==> src/rtl/mul_pkg.sv <==
// Shared definitions for the multiplier-sharing arbiter: FSM states, widths
// and requester port indices.
package mul_pkg;

    localparam int OPND_W = 32;
    localparam int PROD_W = 64;

    localparam logic PORT0 = 1'b0;
    localparam logic PORT1 = 1'b1;

    typedef enum logic [1:0] {
        IDLE  = 2'd0,
        ISSUE = 2'd1,
        WAIT  = 2'd2,
        RESP  = 2'd3
    } state_t;

endpackage

==> src/rtl/mul_arbiter_if.sv <==
// Bundle of requester handshakes and multiplier-side signals around mul_arbiter.
// The slave modport is the arbiter's view; master is the surrounding system.
interface mul_arbiter_if;
    import mul_pkg::*;

    logic                req0;
    logic [0:OPND_W-1]   a0;
    logic [0:OPND_W-1]   b0;
    logic                req1;
    logic [0:OPND_W-1]   a1;
    logic [0:OPND_W-1]   b1;
    logic                gnt0;
    logic                gnt1;
    logic                rsp_valid0;
    logic                rsp_valid1;
    logic [0:PROD_W-1]   rsp_data;
    logic                err;
    logic                busy;
    logic                mul_start;
    logic [0:OPND_W-1]   mul_a;
    logic [0:OPND_W-1]   mul_b;
    logic                mul_done;
    logic [0:PROD_W-1]   mul_result;

    modport slave (
        input  req0, a0, b0, req1, a1, b1, mul_done, mul_result,
        output gnt0, gnt1, rsp_valid0, rsp_valid1, rsp_data, err, busy,
               mul_start, mul_a, mul_b
    );

    modport master (
        output req0, a0, b0, req1, a1, b1, mul_done, mul_result,
        input  gnt0, gnt1, rsp_valid0, rsp_valid1, rsp_data, err, busy,
               mul_start, mul_a, mul_b
    );

endinterface

==> src/rtl/mul_rr_arb.sv <==
// Two-input round-robin arbiter, purely combinational; the pointer register
// lives in the parent so it only advances on an actual grant.
module mul_rr_arb
    import mul_pkg::*;
(
    input  logic [1:0] req,
    input  logic       ptr,
    output logic [1:0] grant,
    output logic       valid
);

    // A lone requester always wins; the pointer only breaks ties.
    always_comb begin
        grant = 2'b00;
        if (req == 2'b11) begin
            grant = (ptr == PORT1) ? 2'b10 : 2'b01;
        end else begin
            grant = req;
        end
    end

    assign valid = |req;

endmodule

==> src/rtl/mul_arbiter.sv <==
// Shares one multi-cycle multiplier between the pipeline MULT stage (port 0)
// and the auxiliary requester (port 1), with round-robin and timeout abort.
module mul_arbiter
    import mul_pkg::*;
#(
    parameter int TIMEOUT = 16,
    parameter int CNT_W   = 5
) (
    input logic          clk,
    input logic          reset,
    mul_arbiter_if.slave bus
);

    state_t              state;
    logic                ptr;
    logic                owner;
    logic [CNT_W-1:0]    cnt;
    logic [1:0]          win;
    logic                win_valid;

    logic                gnt0;
    logic                gnt1;
    logic                rsp_valid0;
    logic                rsp_valid1;
    logic                err;
    logic                mul_start;
    logic [0:OPND_W-1]   mul_a;
    logic [0:OPND_W-1]   mul_b;
    logic [0:PROD_W-1]   rsp_data;

    mul_rr_arb u_arb (
        .req   ({bus.req1, bus.req0}),
        .ptr   (ptr),
        .grant (win),
        .valid (win_valid)
    );

    // Responses are raised on the WAIT->RESP edge so they are visible while
    // in RESP, one cycle after mul_done is sampled.
    always_ff @(posedge clk) begin
        if (reset) begin
            state      <= IDLE;
            ptr        <= PORT0;
            owner      <= PORT0;
            cnt        <= '0;
            gnt0       <= 1'b0;
            gnt1       <= 1'b0;
            rsp_valid0 <= 1'b0;
            rsp_valid1 <= 1'b0;
            err        <= 1'b0;
            mul_start  <= 1'b0;
            mul_a      <= '0;
            mul_b      <= '0;
            rsp_data   <= '0;
        end else begin
            gnt0       <= 1'b0;
            gnt1       <= 1'b0;
            rsp_valid0 <= 1'b0;
            rsp_valid1 <= 1'b0;
            err        <= 1'b0;
            mul_start  <= 1'b0;
            case (state)
                IDLE: begin
                    if (win_valid) begin
                        gnt0  <= win[PORT0];
                        gnt1  <= win[PORT1];
                        owner <= win[PORT1];
                        // Pointer moves to the port that did not just win.
                        ptr   <= win[PORT0];
                        mul_a <= win[PORT1] ? bus.a1 : bus.a0;
                        mul_b <= win[PORT1] ? bus.b1 : bus.b0;
                        state <= ISSUE;
                    end
                end
                ISSUE: begin
                    mul_start <= 1'b1;
                    cnt       <= '0;
                    state     <= WAIT;
                end
                WAIT: begin
                    if (bus.mul_done) begin
                        rsp_data   <= bus.mul_result;
                        rsp_valid0 <= (owner == PORT0);
                        rsp_valid1 <= (owner == PORT1);
                        state      <= RESP;
                    end else if (cnt == CNT_W'(TIMEOUT - 1)) begin
                        rsp_data   <= '0;
                        err        <= 1'b1;
                        rsp_valid0 <= (owner == PORT0);
                        rsp_valid1 <= (owner == PORT1);
                        state      <= RESP;
                    end else begin
                        cnt <= cnt + 1'b1;
                    end
                end
                RESP: begin
                    state <= IDLE;
                end
                default: begin
                    state <= IDLE;
                end
            endcase
        end
    end

    assign bus.gnt0       = gnt0;
    assign bus.gnt1       = gnt1;
    assign bus.rsp_valid0 = rsp_valid0;
    assign bus.rsp_valid1 = rsp_valid1;
    assign bus.rsp_data   = rsp_data;
    assign bus.err        = err;
    assign bus.busy       = (state != IDLE);
    assign bus.mul_start  = mul_start;
    assign bus.mul_a      = mul_a;
    assign bus.mul_b      = mul_b;

endmodule

==> src/flat_wrapper.sv <==
// flat-port wrapper written by rule: the top's interface ports become plain ports
module mul_arbiter_flat import mul_pkg::*;
#(
    parameter int TIMEOUT = 16,
    parameter int CNT_W   = 5
)
  (clk, reset, bus_req0, bus_a0, bus_b0, bus_req1, bus_a1, bus_b1, bus_mul_done, bus_mul_result, bus_gnt0, bus_gnt1, bus_rsp_valid0, bus_rsp_valid1, bus_rsp_data, bus_err, bus_busy, bus_mul_start, bus_mul_a, bus_mul_b);
  mul_arbiter_if bus_i ();
  input logic clk;
  input logic reset;
  input wire logic [$bits(bus_i.req0)-1:0] bus_req0;
  input wire logic [$bits(bus_i.a0)-1:0] bus_a0;
  input wire logic [$bits(bus_i.b0)-1:0] bus_b0;
  input wire logic [$bits(bus_i.req1)-1:0] bus_req1;
  input wire logic [$bits(bus_i.a1)-1:0] bus_a1;
  input wire logic [$bits(bus_i.b1)-1:0] bus_b1;
  input wire logic [$bits(bus_i.mul_done)-1:0] bus_mul_done;
  input wire logic [$bits(bus_i.mul_result)-1:0] bus_mul_result;
  output wire logic [$bits(bus_i.gnt0)-1:0] bus_gnt0;
  output wire logic [$bits(bus_i.gnt1)-1:0] bus_gnt1;
  output wire logic [$bits(bus_i.rsp_valid0)-1:0] bus_rsp_valid0;
  output wire logic [$bits(bus_i.rsp_valid1)-1:0] bus_rsp_valid1;
  output wire logic [$bits(bus_i.rsp_data)-1:0] bus_rsp_data;
  output wire logic [$bits(bus_i.err)-1:0] bus_err;
  output wire logic [$bits(bus_i.busy)-1:0] bus_busy;
  output wire logic [$bits(bus_i.mul_start)-1:0] bus_mul_start;
  output wire logic [$bits(bus_i.mul_a)-1:0] bus_mul_a;
  output wire logic [$bits(bus_i.mul_b)-1:0] bus_mul_b;
  assign bus_i.req0 = bus_req0;
  assign bus_i.a0 = bus_a0;
  assign bus_i.b0 = bus_b0;
  assign bus_i.req1 = bus_req1;
  assign bus_i.a1 = bus_a1;
  assign bus_i.b1 = bus_b1;
  assign bus_i.mul_done = bus_mul_done;
  assign bus_i.mul_result = bus_mul_result;
  assign bus_gnt0 = bus_i.gnt0;
  assign bus_gnt1 = bus_i.gnt1;
  assign bus_rsp_valid0 = bus_i.rsp_valid0;
  assign bus_rsp_valid1 = bus_i.rsp_valid1;
  assign bus_rsp_data = bus_i.rsp_data;
  assign bus_err = bus_i.err;
  assign bus_busy = bus_i.busy;
  assign bus_mul_start = bus_i.mul_start;
  assign bus_mul_a = bus_i.mul_a;
  assign bus_mul_b = bus_i.mul_b;
  mul_arbiter #(.TIMEOUT(TIMEOUT), .CNT_W(CNT_W)) u_core (.clk(clk), .reset(reset), .bus(bus_i));
endmodule
==> config.mk <==
export PLATFORM = asap7
export DESIGN_NAME = mul_arbiter_flat
export DESIGN_NICKNAME = d
export VERILOG_FILES = /design/src/rtl/mul_pkg.sv /design/src/rtl/mul_arbiter_if.sv /design/src/rtl/mul_rr_arb.sv /design/src/rtl/mul_arbiter.sv /design/src/flat_wrapper.sv
export SDC_FILE = /design/constraint.sdc
export NUM_CORES = 1
export LEC_CHECK = 0
export ABC_AREA = 0
export BUFFER_PORTS_ARGS = -buffer_cell BUFx3_ASAP7_75t_R
export CAP_MARGIN = 20
export CELL_PAD_IN_SITES_DETAIL_PLACEMENT = 0
export CELL_PAD_IN_SITES_GLOBAL_PLACEMENT = 1
export CORE_UTILIZATION = 35
export CORNER = BC
export CTS_CLUSTER_DIAMETER = 5
export DETAILED_ROUTE_END_ITERATION = 16
export GPL_ROUTABILITY_DRIVEN = 1
export GPL_TIMING_DRIVEN = 0
export PLACE_DENSITY = 0.81
export REMOVE_ABC_BUFFERS = 1
export SYNTH_ARGS = -nofsm -noshare
export SYNTH_HDL_FRONTEND = slang
export SYNTH_SLANG_ARGS = --single-unit
==> constraint.sdc <==
# times in ps, capacitances in fF
create_clock -name clk -period 240 [get_ports clk]
set_clock_uncertainty 10 [all_clocks]
set_input_delay 24 -clock clk [delete_from_list [all_inputs] [get_ports clk]]
set_output_delay 24 -clock clk [all_outputs]
set_load 1 [all_outputs]
==> asap7_excerpts/config.mk <==
# Some lines of asap7/config.mk
# The design's config.mk overrides what is set with ?=.
export DONT_USE_CELLS          = *x1p*_ASAP7* *xp*_ASAP7*
export DONT_USE_CELLS          += SDF* ICG*
export PLACE_DENSITY ?= 0.60
export MIN_ROUTING_LAYER       ?= M2
export MIN_CLK_ROUTING_LAYER   ?= M4
export MAX_ROUTING_LAYER       ?= M7
==> asap7_excerpts/tech.lef <==
# Some lines of asap7/lef/asap7_tech_1x_201209.lef
LAYER M1
  TYPE ROUTING ;
  DIRECTION VERTICAL ;
  PITCH 0.036 ;
  WIDTH 0.018 ;
END M1
LAYER M2
  TYPE ROUTING ;
  DIRECTION HORIZONTAL ;
  WIDTH 0.018 ;
  PITCH 0.045 0.036 ;
END M2
LAYER M3
  TYPE ROUTING ;
  DIRECTION VERTICAL ;
  PITCH 0.036 ;
  WIDTH 0.018 ;
END M3
LAYER M4
  TYPE ROUTING ;
  DIRECTION HORIZONTAL ;
  PITCH 0.048 ;
  WIDTH 0.024 ;
END M4
LAYER M5
  TYPE ROUTING ;
  DIRECTION VERTICAL ;
  PITCH 0.048 ;
  WIDTH 0.024 ;
END M5
LAYER M6
  TYPE ROUTING ;
  DIRECTION HORIZONTAL ;
  PITCH 0.064 ;
  WIDTH 0.032 ;
END M6
LAYER M7
  TYPE ROUTING ;
  DIRECTION VERTICAL ;
  PITCH 0.064 ;
  WIDTH 0.032 ;
  TYPE ROUTING ;
  DIRECTION VERTICAL ;
END M7
# Some lines of asap7/lef/asap7sc7p5t_28_R_1x_220121a.lef
SITE asap7sc7p5t
  CLASS CORE ;
  SIZE 0.054 BY 0.270 ;
END asap7sc7p5t
==> asap7_excerpts/setRC.tcl <==
# Some lines of asap7/setRC.tcl
# kohm/um and fF/um, for estimates until the routed wires are extracted.
set_layer_rc -layer M2 -resistance 4.62311E-02 -capacitance 1.84542E-01
set_layer_rc -layer M3 -resistance 3.63251E-02 -capacitance 1.53955E-01
set_layer_rc -layer M4 -resistance 2.03083E-02 -capacitance 1.89434E-01
set_layer_rc -layer M5 -resistance 1.93005E-02 -capacitance 1.71593E-01
set_layer_rc -layer M6 -resistance 1.18619E-02 -capacitance 1.76146E-01
set_layer_rc -layer M7 -resistance 1.25311E-02 -capacitance 1.47030E-01
set_wire_rc -signal -resistance 3.23151E-02 -capacitance 1.73323E-01
set_wire_rc -clock -resistance 5.13971E-02 -capacitance 1.44549E-01
==> asap7_excerpts/cells.lib <==
/* Excerpt of the cell library that the flow read, with its values unchanged. It holds, for a
   selection of cell families, the type with the most instances after synthesis of run 1. Some cells
   of the worst setup path after synthesis of run 1 are included. Delay tables are given for some
   arcs of that path, cut to the rows and columns near its slews and loads. Of an arc's conditions,
   only those that set its delay on the path are kept. All files have the units and conditions of
   the first. Everything else is left out. */
/* asap7/lib/NLDM/asap7sc7p5t_AO_RVT_FF_nldm_211120.lib.gz */
library (asap7sc7p5t_AO_RVT_FF_nldm_211120) {
  delay_model : table_lookup;
  capacitive_load_unit (1,ff);
  leakage_power_unit : "1pW";
  time_unit : "1ps";
  voltage_unit : "1V";
  input_threshold_pct_fall : 50;
  input_threshold_pct_rise : 50;
  nom_temperature : 0;
  nom_voltage : 0.77;
  output_threshold_pct_fall : 50;
  output_threshold_pct_rise : 50;
  slew_lower_threshold_pct_fall : 10;
  slew_lower_threshold_pct_rise : 10;
  slew_upper_threshold_pct_fall : 90;
  slew_upper_threshold_pct_rise : 90;
  operating_conditions (PVT_0P77V_0C) {
    process : 1;
    temperature : 0;
    voltage : 0.77;
  }
  lu_table_template (delay_template_7x7_x1) {
    variable_1 : input_net_transition;
    variable_2 : total_output_net_capacitance;
  }
  cell (AO222x2_ASAP7_75t_R) {
    area : 0.17496;
    leakage_power () {
      value : 140.366;
    }
    pin (Y) {
      direction : output;
      function : "(A1 * A2) + (B1 * B2) + (C1 * C2)";
    }
    pin (A1) {
      direction : input;
      capacitance : 0.612009;
      rise_capacitance : 0.604263;
      fall_capacitance : 0.612009;
    }
    pin (A2) {
      direction : input;
      capacitance : 0.577875;
      rise_capacitance : 0.577875;
      fall_capacitance : 0.577731;
    }
    pin (B1) {
      direction : input;
      capacitance : 0.608173;
      rise_capacitance : 0.601094;
      fall_capacitance : 0.608173;
    }
    pin (B2) {
      direction : input;
      capacitance : 0.561761;
      rise_capacitance : 0.561761;
      fall_capacitance : 0.56087;
    }
    pin (C1) {
      direction : input;
      capacitance : 0.652363;
      rise_capacitance : 0.652363;
      fall_capacitance : 0.652259;
    }
    pin (C2) {
      direction : input;
      capacitance : 0.609353;
      rise_capacitance : 0.609353;
      fall_capacitance : 0.602179;
    }
  }
  cell (AO22x2_ASAP7_75t_R) {
    area : 0.1458;
    pin (Y) {
      direction : output;
      function : "(A1 * A2) + (B1 * B2)";
      timing () {
        related_pin : "A2";
        timing_sense : positive_unate;
        timing_type : combinational;
        when : "(A1 * !B1 * B2)";
        cell_fall (delay_template_7x7_x1) {
          index_1 ("5, 10");
          index_2 ("1.44, 2.88");
          values ( \
            "18.6396, 21.1547", \
            "19.7787, 22.2858" \
          );
        }
      }
    }
    pin (A1) {
      direction : input;
      capacitance : 0.572704;
      rise_capacitance : 0.572704;
      fall_capacitance : 0.572347;
    }
    pin (A2) {
      direction : input;
      capacitance : 0.622443;
      rise_capacitance : 0.615006;
      fall_capacitance : 0.622443;
    }
    pin (B1) {
      direction : input;
      capacitance : 0.609381;
      rise_capacitance : 0.609381;
      fall_capacitance : 0.601837;
    }
    pin (B2) {
      direction : input;
      capacitance : 0.648766;
      rise_capacitance : 0.648766;
      fall_capacitance : 0.64873;
    }
  }
}
/* asap7/lib/NLDM/asap7sc7p5t_INVBUF_RVT_FF_nldm_220122.lib.gz */
library (asap7sc7p5t_INVBUF_RVT_FF_nldm_211120) {
  lu_table_template (delay_template_7x7_x1) {
    variable_1 : input_net_transition;
    variable_2 : total_output_net_capacitance;
  }
  cell (BUFx6f_ASAP7_75t_R) {
    area : 0.1458;
    pin (Y) {
      direction : output;
      function : "A";
      timing () {
        related_pin : "A";
        timing_sense : positive_unate;
        timing_type : combinational;
        cell_fall (delay_template_7x7_x1) {
          index_1 ("10, 20, 40, 80");
          index_2 ("5.76, 11.52, 23.04");
          values ( \
            "14.9841, 17.745, 22.5971", \
            "18.0847, 20.795, 25.6444", \
            "22.59, 25.426, 30.38", \
            "28.9333, 31.9833, 37.1106" \
          );
        }
      }
    }
    pin (A) {
      direction : input;
      capacitance : 1.33316;
      rise_capacitance : 1.33316;
      fall_capacitance : 1.32962;
    }
  }
  cell (INVx1_ASAP7_75t_R) {
    area : 0.04374;
    leakage_power () {
      value : 32.6162;
    }
    pin (Y) {
      direction : output;
      function : "!A";
    }
    pin (A) {
      direction : input;
      capacitance : 0.683716;
      rise_capacitance : 0.683678;
      fall_capacitance : 0.683716;
    }
  }
}
/* asap7/lib/NLDM/asap7sc7p5t_OA_RVT_FF_nldm_211120.lib.gz */
library (asap7sc7p5t_OA_RVT_FF_nldm_211120) {
  lu_table_template (delay_template_7x7_x1) {
    variable_1 : input_net_transition;
    variable_2 : total_output_net_capacitance;
  }
  cell (OA21x2_ASAP7_75t_R) {
    area : 0.10206;
    pin (Y) {
      direction : output;
      function : "(A1 * B) + (A2 * B)";
      timing () {
        related_pin : "A2";
        timing_sense : positive_unate;
        timing_type : combinational;
        cell_fall (delay_template_7x7_x1) {
          index_1 ("5, 10, 20, 40, 80");
          index_2 ("1.44, 2.88, 5.76, 11.52");
          values ( \
            "16.8908, 19.3758, 23.4994, 30.7403", \
            "18.2879, 20.7219, 24.8418, 32.0861", \
            "21.2878, 23.7336, 27.8441, 35.063", \
            "25.9783, 28.526, 32.736, 40.0696", \
            "32.7493, 35.4234, 39.6951, 47.078" \
          );
        }
      }
    }
    pin (A1) {
      direction : input;
      capacitance : 0.618357;
      rise_capacitance : 0.61012;
      fall_capacitance : 0.618357;
    }
    pin (A2) {
      direction : input;
      capacitance : 0.64849;
      rise_capacitance : 0.64849;
      fall_capacitance : 0.648421;
    }
    pin (B) {
      direction : input;
      capacitance : 0.636321;
      rise_capacitance : 0.636321;
      fall_capacitance : 0.629252;
    }
  }
}
/* asap7/lib/NLDM/asap7sc7p5t_SIMPLE_RVT_FF_nldm_211120.lib.gz */
library (asap7sc7p5t_SIMPLE_RVT_FF_nldm_250407) {
  lu_table_template (delay_template_7x7) {
    variable_1 : input_net_transition;
    variable_2 : total_output_net_capacitance;
  }
  cell (OR4x1_ASAP7_75t_R) {
    area : 0.10206;
    pin (Y) {
      direction : output;
      function : "(A) + (B) + (C) + (D)";
      timing () {
        related_pin : "B";
        timing_sense : positive_unate;
        timing_type : combinational;
        cell_fall (delay_template_7x7) {
          index_1 ("5, 10, 20");
          index_2 ("1.44, 2.88, 5.76, 11.52");
          values ( \
            "26.6206, 31.3224, 39.2383, 53.3601", \
            "27.5613, 32.2623, 40.1823, 54.3012", \
            "29.6945, 34.3977, 42.3257, 56.4516" \
          );
        }
      }
    }
    pin (A) {
      direction : input;
      capacitance : 0.65693;
      rise_capacitance : 0.65693;
      fall_capacitance : 0.65538;
    }
    pin (B) {
      direction : input;
      capacitance : 0.613645;
      rise_capacitance : 0.602144;
      fall_capacitance : 0.613645;
    }
    pin (C) {
      direction : input;
      capacitance : 0.612334;
      rise_capacitance : 0.599666;
      fall_capacitance : 0.612334;
    }
    pin (D) {
      direction : input;
      capacitance : 0.630443;
      rise_capacitance : 0.61667;
      fall_capacitance : 0.630443;
    }
  }
}
/* asap7/lib/NLDM/asap7sc7p5t_SEQ_RVT_FF_nldm_220123.lib */
library (asap7sc7p5t_SEQ_RVT_FF_nldm_220123) {
  lu_table_template (delay_template_7x7) {
    variable_1 : input_net_transition;
    variable_2 : total_output_net_capacitance;
  }
  cell (DFFHQNx1_ASAP7_75t_R) {
    area : 0.2916;
    leakage_power () {
      value : 150.698;
    }
    pin (QN) {
      direction : output;
      function : "IQN";
      timing () {
        related_pin : "CLK";
        timing_sense : non_unate;
        timing_type : rising_edge;
        cell_fall (delay_template_7x7) {
          index_1 ("5, 10");
          index_2 ("0.72, 1.44");
          values ( \
            "32.221, 35.789", \
            "33.746, 37.3171" \
          );
        }
      }
    }
    pin (CLK) {
      direction : input;
      capacitance : 0.52201;
      rise_capacitance : 0.517449;
      fall_capacitance : 0.52201;
    }
    pin (D) {
      direction : input;
      capacitance : 0.62135;
      rise_capacitance : 0.62135;
      fall_capacitance : 0.619256;
    }
    ff (IQN,IQNN) {
      clocked_on : "CLK";
      next_state : "!D";
    }
  }
}
[Yosys cells after proc, flatten, opt, wreduce, memory -nomap -nowiden]
Index checks and enable logic that the tools add are counted.
Widths: inputs -> output; s select.
Storage, ports and cells
  bits in registers: 143
  input bits: 197
  output and inout port bits: 135
  word-level logic and storage cells: 58
Cells by class
  add/sub/neg operators: 1
  equal/unequal tests: 9
  mux-type cells: 19
  bitwise operators: 4
  reduce and logical (&&, ||, !) cells: 12
Operators by type and width (count)
  $mux 64: 2
  $mux 32: 2
  $mux 2: 5
  $mux 5: 2
  $pmux 5 s2: 1
  $pmux 2 s4: 1
  $eq 2x2->1 const B: 3
  $mux 1: 6
  $ne 2x2->1 const B: 3
  $reduce_and 2->1: 3
  $reduce_bool 2->1: 3
  $reduce_or 3->1: 2
  $add 5x1->5 const B: 1
  $eq 5x4->1 const B: 1
  $not 1->1: 4
  $reduce_or 2->1: 2
  $ne 3x2->1 const B: 1
  $reduce_and 3->1: 1
  $eq 2x1->1 const B: 1
  $logic_not 2->1: 1

[Depth between registers and ports, before layout]
Gate-level depths: netlist of run 1.
  depth after elaboration: 4
  mapped depth: 6
  depth with buffers taken out: 4

[Modules after synthesis]
From an unflattened synthesis of run 1, not the netlist that was laid out.
Second synthesis, totals
  cell total of the unflattened synthesis: 642
  area total of the unflattened synthesis: 86.430 um^2
Modules (own cells, without submodules)
  mul_arbiter: times used 1, cells an instance 638, area each 86.037 um^2, seq. area each 41.699 um^2
  mul_rr_arb: times used 1, cells an instance 4, area each 0.394 um^2, seq. area each 0.000 um^2

[Least setup slack after synthesis of run 1]
Ideal clock, no wire load.
  kind: register -> register
  start point: register u_core.cnt[0]
  end point: register u_core.rsp_data, in the netlist u_core.bus.rsp_data[0]
  library setup time: 7.3 ps
  arrival: 178.3 ps
  required time: 222.7 ps
  path slack: 44.4 ps
  cell stages (with the launch flop): 7
  path buffers: 2
  clock period less this slack: 195.6 ps
  cell sequence: DFFHQNx1 > BUFx6f > OR4x1 > OA21x2 > OA21x2 > BUFx6f > AO22x2
On the way
  longest elaborated chain between the ends: 3
Ends and longest elaborated chain
  from (decl): RTL line mul_arbiter.sv:17  | logic [CNT_W-1:0] cnt;
  from (signal assigned): RTL line mul_arbiter.sv:93  | cnt <= cnt + 1'b1;
  $eq 5x4->1: RTL line mul_arbiter.sv:86  | end else if (cnt == CNT_W'(TIMEOUT - 1)) begin
  $reduce_bool 2->1 (no line)
  $reduce_and 2->1 (no line)
  to (signal assigned): RTL line mul_arbiter.sv:82  | rsp_data <= bus.mul_result;
  to (decl): RTL line mul_arbiter.sv:29  | logic [0:PROD_W-1] rsp_data;
Every way passes these cells.
A chain may end at the register's enable or synchronous reset.

[Worst setup path after layout of run 1]
  start point: register u_core.state[1]
  end point: register u_core.rsp_data, in the netlist u_core.bus.rsp_data[63]
On the way
  longest elaborated chain between the ends: 2
Ends and longest elaborated chain
  from (decl): RTL line mul_arbiter.sv:14  | state_t state;
  from (signal assigned): RTL line mul_arbiter.sv:42  | state <= IDLE;
  from (signal assigned): RTL line mul_arbiter.sv:72  | state <= ISSUE;
  from (signal assigned): RTL line mul_arbiter.sv:78  | state <= WAIT;
  $eq 2x2->1: RTL line mul_arbiter.sv:62  | case (state)
  $reduce_and 2->1 (no line)
Every way passes these cells.

[Use of the excerpt's cells after synthesis of run 1]
Cells by type
  INVx1: count 147, area 6.430 um^2
  DFFHQNx1: count 143, area 41.699 um^2
  AO222x2: count 64, area 11.197 um^2
  AO22x2: count 60, area 8.748 um^2
  BUFx6f: count 7, area 1.021 um^2
  OA21x2: count 7, area 0.714 um^2
  OR4x1: count 2, area 0.204 um^2
  types not in the excerpt (16): count 77, area 7.348 um^2
  all cells: count 507, area 77.361 um^2

[Slew, load and delay along the worst setup path after synthesis of run 1]
Ideal clock, no wire load.
Start of the path
  kind: register -> register
  clock arrival at the launching flip-flop: 0.0 ps
Arcs
  DFFHQNx1: timing arc CLK -> QN, edges rise -> fall, input slew 0.0 ps, load 1.33 fF, cell delay 33.7 ps
  BUFx6f: timing arc A -> Y, edges fall -> fall, input slew 16.7 ps, load 5.89 fF, cell delay 17.1 ps
  OR4x1: timing arc B -> Y, edges fall -> fall, input slew 8.6 ps, load 2.96 fF, cell delay 32.2 ps
  OA21x2: timing arc A2 -> Y, edges fall -> fall, input slew 21.3 ps, load 4.00 fF, cell delay 25.7 ps
  OA21x2: timing arc A2 -> Y, edges fall -> fall, input slew 14.5 ps, load 9.78 fF, cell delay 31.2 ps
  BUFx6f: timing arc A -> Y, edges fall -> fall, input slew 28.2 ps, load 6.22 fF, cell delay 20.2 ps
  AO22x2: timing arc A2 -> Y, edges fall -> fall, input slew 9.4 ps, load 0.62 fF, cell delay 18.2 ps
At the end point
  arrival: 178.3 ps
  required time: 222.7 ps
  path slack: 44.4 ps

==> results of run 1 <==
==> layer usage <==
metal | vias to the layer above | part of all wire (%) | wire length (um)
M7 | - | 0 | 0
M6 | 0 | 0 | 0
M5 | 0 | 3.8 | 114
M4 | 138 | 17 | 510
M3 | 832 | 48 | 1440
M2 | 4436 | 32 | 963
M1 | 3295 | - | -
==> worst paths after layout <==
kind	startpoint	to	slack, ps	cells after the start
hold reg to reg	u_core.owner	u_core.bus.rsp_valid1	32	2
setup reg to reg	u_core.state[1]	u_core.bus.rsp_data[63]	5	6
setup / recovery	u_core.state[1]	u_core.bus.rsp_data[63]	5	6
hold / removal	bus_b1[16]	u_core.bus.mul_b[15]	-32	2
==> synthesized netlist by cell type, types with 2 or more instances <==
library cell	count	share of area [%]
INVx1	147	8.3
DFFHQNx1	143	54
AO222x2	64	14
AO22x2	60	11
BUFx2	30	2.8
BUFx6f	7	1.3
NAND2x1	7	0.79
OA21x2	7	0.92
AND3x1	6	0.68
NOR2x1	5	0.57
AND4x1	4	0.53
AO22x1	4	0.68
OA211x2	4	0.60
AND5x1	3	0.45
OA31x2	3	0.85
OR3x1	3	0.34
AND2x2	2	0.23
AO21x1	2	0.23
OR4x1	2	0.26
==> flip-flops by register name, summed over array words and instances, names as in the netlist <==
register	flops
u_core.bus.mul_start	1
u_core.owner	1
u_core.bus.rsp_data	64
u_core.bus.rsp_valid1	1
u_core.state	2
u_core.bus.gnt0	1
u_core.bus.gnt1	1
u_core.cnt	5
u_core.bus.mul_b	32
u_core.bus.rsp_valid0	1
u_core.bus.err	1
u_core.bus.mul_a	32
u_core.ptr	1
==> repair_timing <==
action	in CTS	in global routing
endpoints found under the setup margin	119	124
gates resized for setup	3	1
cloned	1	3
pin swaps	1	1
endpoints found under the hold margin	137	136
setup buffers	0	7
hold buffers	190	230
==> stage by stage <==
| stage | hold WS, ps | utilization, % | total power, mW |
|---|---|---|---|
| after CTS | -34.9 | 58.9 | 2.48 |
| after global routing | -35.2 | 67.2 | 2.65 |
| after detailed placement | 24.3 | 49.9 | 1.56 |
| final | -32.0 | 67.2 | 2.59 |
| after floorplan | 10.4 | - | 1.31 |
| after global placement | 24.2 | 49.3 | 1.56 |
==> placed cells by master, fill, tap and decap left out, types with 5 or more instances in the layout <==
cell type / count
AO222x2: 64
INVx1: 146
AO22x2: 60
AND3x1: 5
DFFHQNx1: 142
BUFx2: 420
INVx3: 5
OA21x2: 11
BUFx10: 17
NOR2x1: 5
NAND2x1: 7
BUFx3: 338
==> worst max-delay path, stage by stage (launching register included) <==
cell	delay [ps]
DFFHQNx2	58
INVx2	20
AND2x2	24
AND3x2	40
BUFx12f	23
BUFx12f	18
AO22x2	19
==> logic make-up after synthesis <==
family	after synthesis	share of synthesized area, %
and+or+nand+nor	33	3.96
buffers and inverters	184	12.5
DFF	143	53.9
xor gates and xnor gates	1	0.207
AOI/OAI and AO/OA	146	29.5
==> layout make-up <==
cell class / instances / area [um^2] / share of cell area, %
Clock inverter: 13 / 1.71 / 1.18
Clock buffer: 19 / 3.60 / 2.49
Multi-Input combinational cell: 184 / 26.8 / 18.5
Tap cell: 108 / 3.15 / 2.17
Sequential cell: 143 / 41.7 / 28.8
Inverter: 147 / 6.44 / 4.45
Timing Repair Buffer: 763 / 61.5 / 42.4
==> power by group <==
part	internal, mW	switching, mW
sequential	1.03	0.0315
clock	0.453	0.416
combinational	0.407	0.253
total	1.89	0.700
==> impl_metrics.json, run 1 <==
{
  "die_h_um": 16.9,
  "grt_usage_pct": 10.2,
  "clock-sinks": 143,
  "start_kind": "flip-flop",
  "slew_headroom_pct": 68.2,
  "fin_area_um2": 145,
  "synth_area_um2": 77.4,
  "hold_viol": 59,
  "place.gp.congestion": 0.582,
  "drive_above_1_share_pct": 74.5,
  "clkTransAtPathRegs_ps": 15,
  "layout.nets": 1453,
  "cts-buffers-inserted": 17,
  "ios": 332,
  "finalSetupTns_ps": 0,
  "grt_util_m3_pct": 17.8,
  "port_buffers": 331,
  "drv_cap": 0,
  "insertion_delay_ps": 62,
  "setup_slack_ps": 5.40,
  "die_w_um": 16.9,
  "place_hpwl_um": 1670,
  "fin_crit_ps": 235,
  "min_period_over_period_pct": 97.8,
  "synth-main-ff-cell": "DFFHQNx1",
  "max_clock_freq_ghz": 4.26,
  "ys_seq_area_share_pct": 53.9,
  "final_cell_count_no_fill": 1377,
  "dpl_cell_area_um2": 108,
  "cp_max_fo": 27,
  "yosys_warnings": 1,
  "cp.arrival_ps": 277,
  "ant_nets": 0,
  "num_vias": 8701,
  "setup_viol": 0,
  "async_flop_share_pct": 0,
  "wl_per_cell_um": 2.20,
  "n_antenna_cell": 0,
  "wl_um": 3030,
  "holdWs_ps": -32.0,
  "drtIter0Drc": 146,
  "initial_utilization_pct": 35.9,
  "use_m2_pct": 20.2,
  "vias_per_cell": 6.32,
  "fillCellCount": 875,
  "htree_num_levels": 4,
  "power_density_mw_per_mm2": 17900,
  "grt_pass1_wl_um": 3680,
  "area_growth_pct": 87.3,
  "synth_seq_cells": 143,
  "core-area_um2": 216,
  "crit_type": "reg -> reg",
  "status": "finished, violations left",
  "grt_max_degree": 67,
  "leakagePower_nw": 95.2,
  "violations": "negative hold slack",
  "num_rows": 54,
  "ctsLongestPathBuffers": 2,
  "overflow": 0,
  "grt_util_m4_pct": 9.20,
  "grt-busiest-layer": "M2",
  "dieArea_um2": 284,
  "drc": 0,
  "syn_inst": 507,
  "worst_pin_slew_ps": 102,
  "synth_cell_types": 23,
  "grt_pass1_vias": 7031,
  "min_path_type": "in -> reg",
  "cp.required_ps": 283,
  "synth.avg_cell_area_um2": 0.153,
  "cts_tree": "built",
  "slew_violations": 0,
  "drt_first_pass_iters": 4,
  "dp.cells": 914,
  "critPathCaptureType": "flip-flop",
  "cts_root_buf": "BUFx4",
  "place_ws_ps": -45.3,
  "vdd.ir_drop.worst_mv": 6.69
}
Power figures use the tool's default switching activity.
==> run 2, diff against run 1 <==
--- a/config.mk
+++ b/config.mk
@@ -18,6 +18,8 @@
 export GPL_TIMING_DRIVEN = 0
 export PLACE_DENSITY = 0.81
 export REMOVE_ABC_BUFFERS = 1
+export SETUP_SLACK_MARGIN = 40.0
 export SYNTH_ARGS = -nofsm -noshare
 export SYNTH_HDL_FRONTEND = slang
 export SYNTH_SLANG_ARGS = --single-unit
+export TNS_END_PERCENT = 5
==> run 2 against run 1 <==
  * The flow still finishes with violations (negative hold slack)
  * Sequential cell count stayed put
  * Final cell count is 1.2% higher
  * Clock-buffer cell count stayed put
  * Critical path depth is 3 lower
==> impl_metrics.json, run 2 (same netlist as run 1, synthesis figures left out) <==
{
  "status": "finished, violations left",
  "violations": "negative hold slack",
  "port_buffers": 331,
  "wl_per_cell_um": 2.28,
  "p_sw_mw": 0.715,
  "n_antenna_cell": 0,
  "cts_root_buf": "BUFx4",
  "drive_above_1_share_pct": 75.1,
  "grt_max_degree": 40,
  "swShare_pct": 27.4,
  "cts_tree": "built",
  "ctsLongestPathBuffers": 2,
  "slew_violations": 0,
  "overflow": 0,
  "drtIter0Drc": 159,
  "cpPeakStageDelay_ps": 57,
  "crit_type": "reg -> out",
  "grt_pass1_wl_um": 3810,
  "holdWs_ps": -31.8,
  "cp.required_ps": 206,
  "cts-buffers-inserted": 17,
  "drv_cap": 0,
  "cp.arrival_ps": 163,
  "cp_max_fo": 7,
  "num_rows": 54,
  "ant_nets": 0,
  "layout.nets": 1469,
  "layout_common_cells": "BUFx2 (426), BUFx3 (340), INVx1 (146), DFFHQNx1 (140), AO222x2 (64)",
  "critPathCaptureType": "output pin",
  "grt_pass1_vias": 7166,
  "leakagePower_nw": 95.7,
  "drt_first_pass_iters": 4,
  "min_period_over_period_pct": 82.2,
  "area_growth_pct": 89.6,
  "slew_headroom_pct": 55.8,
  "initial_utilization_pct": 35.9,
  "cp_num_buf_inv": 2,
  "min_path_type": "in -> reg",
  "place_hpwl_um": 1670,
  "power_density_mw_per_mm2": 17800,
  "max_clock_freq_ghz": 5.07,
  "cp_cell_sequence": "BUFx6f > NAND2x2 > BUFx3",
  "final_cell_count_no_fill": 1393,
  "dp.cells": 914,
  "clkTransAtPathRegs_ps": 15,
  "fin_crit_ps": 197,
  "p_total_mw": 2.61,
  "cp_slowest_cell": "DFFHQNx2",
  "p_comb_share_pct": 26.0,
  "final_common_cell": "BUFx2",
  "top_register": "u_core.bus.rsp_data",
  "start_kind": "flip-flop",
  "core-area_um2": 216,
  "vdd.ir_drop.worst_mv": 6.48,
  "p_int_mw": 1.89,
  "setup_viol": 0,
  "hold_viol": 79,
  "setup_slack_ps": 42.8,
  "drc": 0,
  "num_vias": 8862,
  "die_w_um": 16.9,
  "power_frac_seq_pct": 40.6,
  "place.gp.congestion": 0.582,
  "htree_num_levels": 4,
  "clock-sinks": 143,
  "vias_per_cell": 6.36,
  "reg_top3": "u_core.bus.rsp_data x64, u_core.bus.mul_a x32, u_core.bus.mul_b x32",
  "ios": 332,
  "grt_setup_unrepaired": "true",
  "dieArea_um2": 284,
  "wl_um": 3180,
  "insertion_delay_ps": 61,
  "largest_reg_flops": 64,
  "place_ws_ps": -45.3,
  "worst_pin_slew_ps": 141,
  "die_h_um": 16.9,
  "crit_family": "flip-flops",
  "grt_usage_pct": 10.6,
  "clkPwrFrac_pct": 33.4
}
==> run 2: repair_timing <==
action / in CTS / in global routing
pin swaps: 3 / 2
endpoints found under the hold margin: 136 / 135
gates resized for setup: 7 / 3
setup buffers: 5 / 5
cloned: 6 / 5
setup endpoints to repair: 133 / 103
hold buffers: 192 / 234
==> run 2: layout make-up <==
type | count | area, um^2
fill | 862 | 69.1
timing repair buffer | 772 | 62.3
sequential | 143 | 41.7
multi-input combinational | 191 | 27.8
inverter | 147 | 6.44
clock buffer | 19 | 3.60
tap | 108 | 3.15
clock inverter | 13 | 1.71
==> run 2: metal layers <==
metal | vias to the layer above | wire, um | GRT usage, %
M1 | 3345 | - | -
M2 | 4512 | 1000 | 20.8
M3 | 868 | 1500 | 19.0
M4 | 137 | 560 | 9.46
M5 | 0 | 116 | 3.59
M6 | 0 | 0 | 0
M7 | - | 0 | 0
==> run 2: final timing paths <==
kind	start	endpoint	slack [ps]	cells past startpoint
min	bus_a1[28]	u_core.bus.mul_a[3]	-32	2
min reg2reg	u_core.owner	u_core.bus.rsp_valid1	33	2
max	u_core.state[0]	bus_busy	43	3
max reg2reg	u_core.state[0]	u_core.bus.mul_b[1]	44	4
==> run 2: through the flow <==
| stage | setup TNS, ps | util, % | instance area (um^2) |
|---|---|---|---|
| CTS | 0 | 59.6 | 129 |
| floorplan | -5724 | - | 74.2 |
| global placement | -12335 | 49.3 | 106 |
| detailed placement | -3105 | 49.9 | 108 |
| global route | 0 | 68.0 | 147 |
| finish | 0 | 68.0 | 147 |
==> run 2: power by group through the flow <==
stage | combinational [mW] | clock, mW | sequential (mW)
after floorplan | 0.229 | 0 | 1.09
after global placement | 0.477 | 0 | 1.09
after detailed placement | 0.471 | 0 | 1.09
after CTS | 0.568 | 0.879 | 1.06
after global routing | 0.701 | 0.904 | 1.06
final | 0.679 | 0.872 | 1.06
==> run 3, diff against run 2 <==
--- a/config.mk
+++ b/config.mk
@@ -10,13 +10,13 @@
 export CAP_MARGIN = 20
 export CELL_PAD_IN_SITES_DETAIL_PLACEMENT = 0
 export CELL_PAD_IN_SITES_GLOBAL_PLACEMENT = 1
-export CORE_UTILIZATION = 35
+export CORE_UTILIZATION = 31
 export CORNER = BC
 export CTS_CLUSTER_DIAMETER = 5
 export DETAILED_ROUTE_END_ITERATION = 16
 export GPL_ROUTABILITY_DRIVEN = 1
 export GPL_TIMING_DRIVEN = 0
-export PLACE_DENSITY = 0.81
+export PLACE_DENSITY = 0.76
 export REMOVE_ABC_BUFFERS = 1
 export SETUP_SLACK_MARGIN = 40.0
 export SYNTH_ARGS = -nofsm -noshare
==> constraint.sdc (replaced) <==
# times in ps, capacitances in fF
create_clock -name clk -period 170 [get_ports clk]
set_clock_uncertainty 10 [all_clocks]
set_input_delay 17 -clock clk [delete_from_list [all_inputs] [get_ports clk]]
set_output_delay 17 -clock clk [all_outputs]
set_load 1 [all_outputs]
==> run 3 against run 2 <==
  * The flow finishes with violations (negative hold slack, negative setup slack)
  * Register-to-register slack lost 65 ps
  * Via count grew 1.9%
  * Worst hold slack got worse by 7.4 ps
  * Worst setup slack got worse by 64 ps
  * Sequential cell count unchanged
  * Combinational power increased by 52%
  * First-iteration DRC count grew 4.4%
  * Clock-buffer cell count up 2
  * Critical path depth up 3
  * Utilization is 5.8 points lower
  * Sequential share of layout area is 1.3 points lower
  * Die area up 11%
  * Largest power group is now clock
==> impl_metrics.json, run 3 (same netlist as run 1, synthesis figures left out) <==
{
  "clkPwrFrac_pct": 38.1,
  "max_clock_freq_ghz": 5.22,
  "holdWs_ps": -39.2,
  "crit_family": "buffers and inverters",
  "clkTransAtPathRegs_ps": 13,
  "cp_max_fo": 27,
  "setup_slack_ps": -21.5,
  "finalSetupTns_ps": -1229,
  "p_sw_mw": 1.06,
  "cts_root_buf": "BUFx4",
  "place_hpwl_um": 1680,
  "swShare_pct": 26.1,
  "fillCellCount": 998,
  "grt_pass1_vias": 7200,
  "start_kind": "flip-flop",
  "slew_headroom_pct": 48.0,
  "overflow": 0,
  "drt_first_pass_iters": 4,
  "top_register": "u_core.bus.rsp_data",
  "r2r_slack_ps": -22,
  "post-route-util_pct": 62.2,
  "ant_nets": 0,
  "drc": 0,
  "worst_pin_slew_ps": 166,
  "setup_viol": 126,
  "cp.arrival_ps": 240,
  "insertion_delay_ps": 63,
  "drtIter0Drc": 166,
  "num_vias": 9028,
  "num_rows": 58,
  "status": "finished, violations left",
  "reg_top3": "u_core.bus.rsp_data x64, u_core.bus.mul_a x32, u_core.bus.mul_b x32",
  "core-area_um2": 247,
  "dpl_cell_area_um2": 108,
  "hold_viol": 78,
  "violations": "negative hold slack, negative setup slack",
  "p_total_mw": 4.07,
  "die_w_um": 17.8,
  "power_frac_seq_pct": 36.6,
  "grt_usage_pct": 9.97,
  "grt_max_degree": 35,
  "wl_per_cell_um": 2.26,
  "vdd.ir_drop.worst_mv": 9.85,
  "ctsLongestPathBuffers": 2,
  "layout_common_cells": "BUFx2 (439), BUFx3 (352), INVx1 (144), DFFHQNx1 (139), AO222x2 (64)",
  "port_buffers": 331,
  "dieArea_um2": 317,
  "min_period_over_period_pct": 113,
  "cp_common_cell": "BUFx12f",
  "p_int_mw": 3.01,
  "drive_above_1_share_pct": 76.0,
  "wl_um": 3250,
  "slew_violations": 0,
  "place.gp.congestion": 0.590,
  "area_growth_pct": 98.6,
  "final_common_cell": "BUFx2",
  "vias_per_cell": 6.27,
  "drv_cap": 0,
  "critPathCaptureType": "flip-flop",
  "cp_num_buf_inv": 3,
  "die_h_um": 17.8,
  "fin_crit_ps": 192,
  "cp_slowest_cell": "DFFHQNx2",
  "fin_area_um2": 154,
  "leakagePower_nw": 102,
  "p_comb_share_pct": 25.3,
  "crit_type": "reg -> reg",
  "power_density_mw_per_mm2": 26500,
  "htree_num_levels": 4,
  "grt_setup_unrepaired": "true",
  "cpPeakStageDelay_ps": 47,
  "cp.required_ps": 218,
  "grt_pass1_wl_um": 4000,
  "ios": 332,
  "largest_reg_flops": 64,
  "n_antenna_cell": 0,
  "min_path_type": "in -> reg",
  "initial_utilization_pct": 31.3,
  "layout.nets": 1510,
  "cts_tree": "built",
  "clock-sinks": 143,
  "cp_cell_sequence": "BUFx3 > AND2x4 > AND3x4 > BUFx12f > BUFx12f > AO22x2",
  "cts-buffers-inserted": 17
}
[run 3: per-stage QoR]
step                cells  setup WS [ps]  hold WS, ps
floorplan             470           -120         3.35
global placement      917           -181         17.4
detailed placement    922           -132         17.6
CTS                  1176          -16.0        -41.1
global route         1441          -18.9        -41.6
finish               1441          -21.5        -39.2
[run 3: worst paths after layout]
kind,startpoint,to,cells past startpoint
hold reg to reg,u_core.owner,u_core.bus.rsp_valid1,2
setup / recovery,u_core.state[0],u_core.bus.rsp_data[37],6
setup reg to reg,u_core.state[0],u_core.bus.rsp_data[37],6
hold / removal,bus_b1[23],u_core.bus.mul_b[8],2
[run 3: layout make-up]
| type | count | area [um^2] | share of cell area (%) |
|---|---|---|---|
| Tap cell | 116 | 3.38 | 2.20 |
| Multi-Input combinational cell | 193 | 28.1 | 18.3 |
| Timing Repair Buffer | 811 | 66.5 | 43.3 |
| Clock inverter | 10 | 2.22 | 1.44 |
| Sequential cell | 143 | 41.8 | 27.2 |
| Inverter | 147 | 6.52 | 4.24 |
| Clock buffer | 21 | 5.12 | 3.33 |
[run 3: what timing repair did]
item	CTS	global route
setup buffers	18	12
cloned	8	11
hold buffers	197	242
setup endpoints to repair	278	276
pin swaps	28	46
hold endpoints to repair	138	137
resized for setup	17	18
[run 3: power groups by stage]
| stage | registers, mW | clock network (mW) | logic (mW) |
|---|---|---|---|
| final | 1.49 | 1.55 | 1.03 |
| after global routing | 1.49 | 1.59 | 1.06 |
| after CTS | 1.49 | 1.55 | 0.834 |
| after detailed placement | 1.54 | 0 | 0.669 |
| after global placement | 1.54 | 0 | 0.676 |
| after floorplan | 1.53 | 0 | 0.323 |
[run 3: layer usage]
metal	GRT usage (%)	vias up	wire length, um
M1	-	3430	-
M2	20.8	4621	1100
M3	18.0	830	1540
M4	7.60	145	483
M5	3.04	2	129
M6	0	0	0
M7	0	-	0
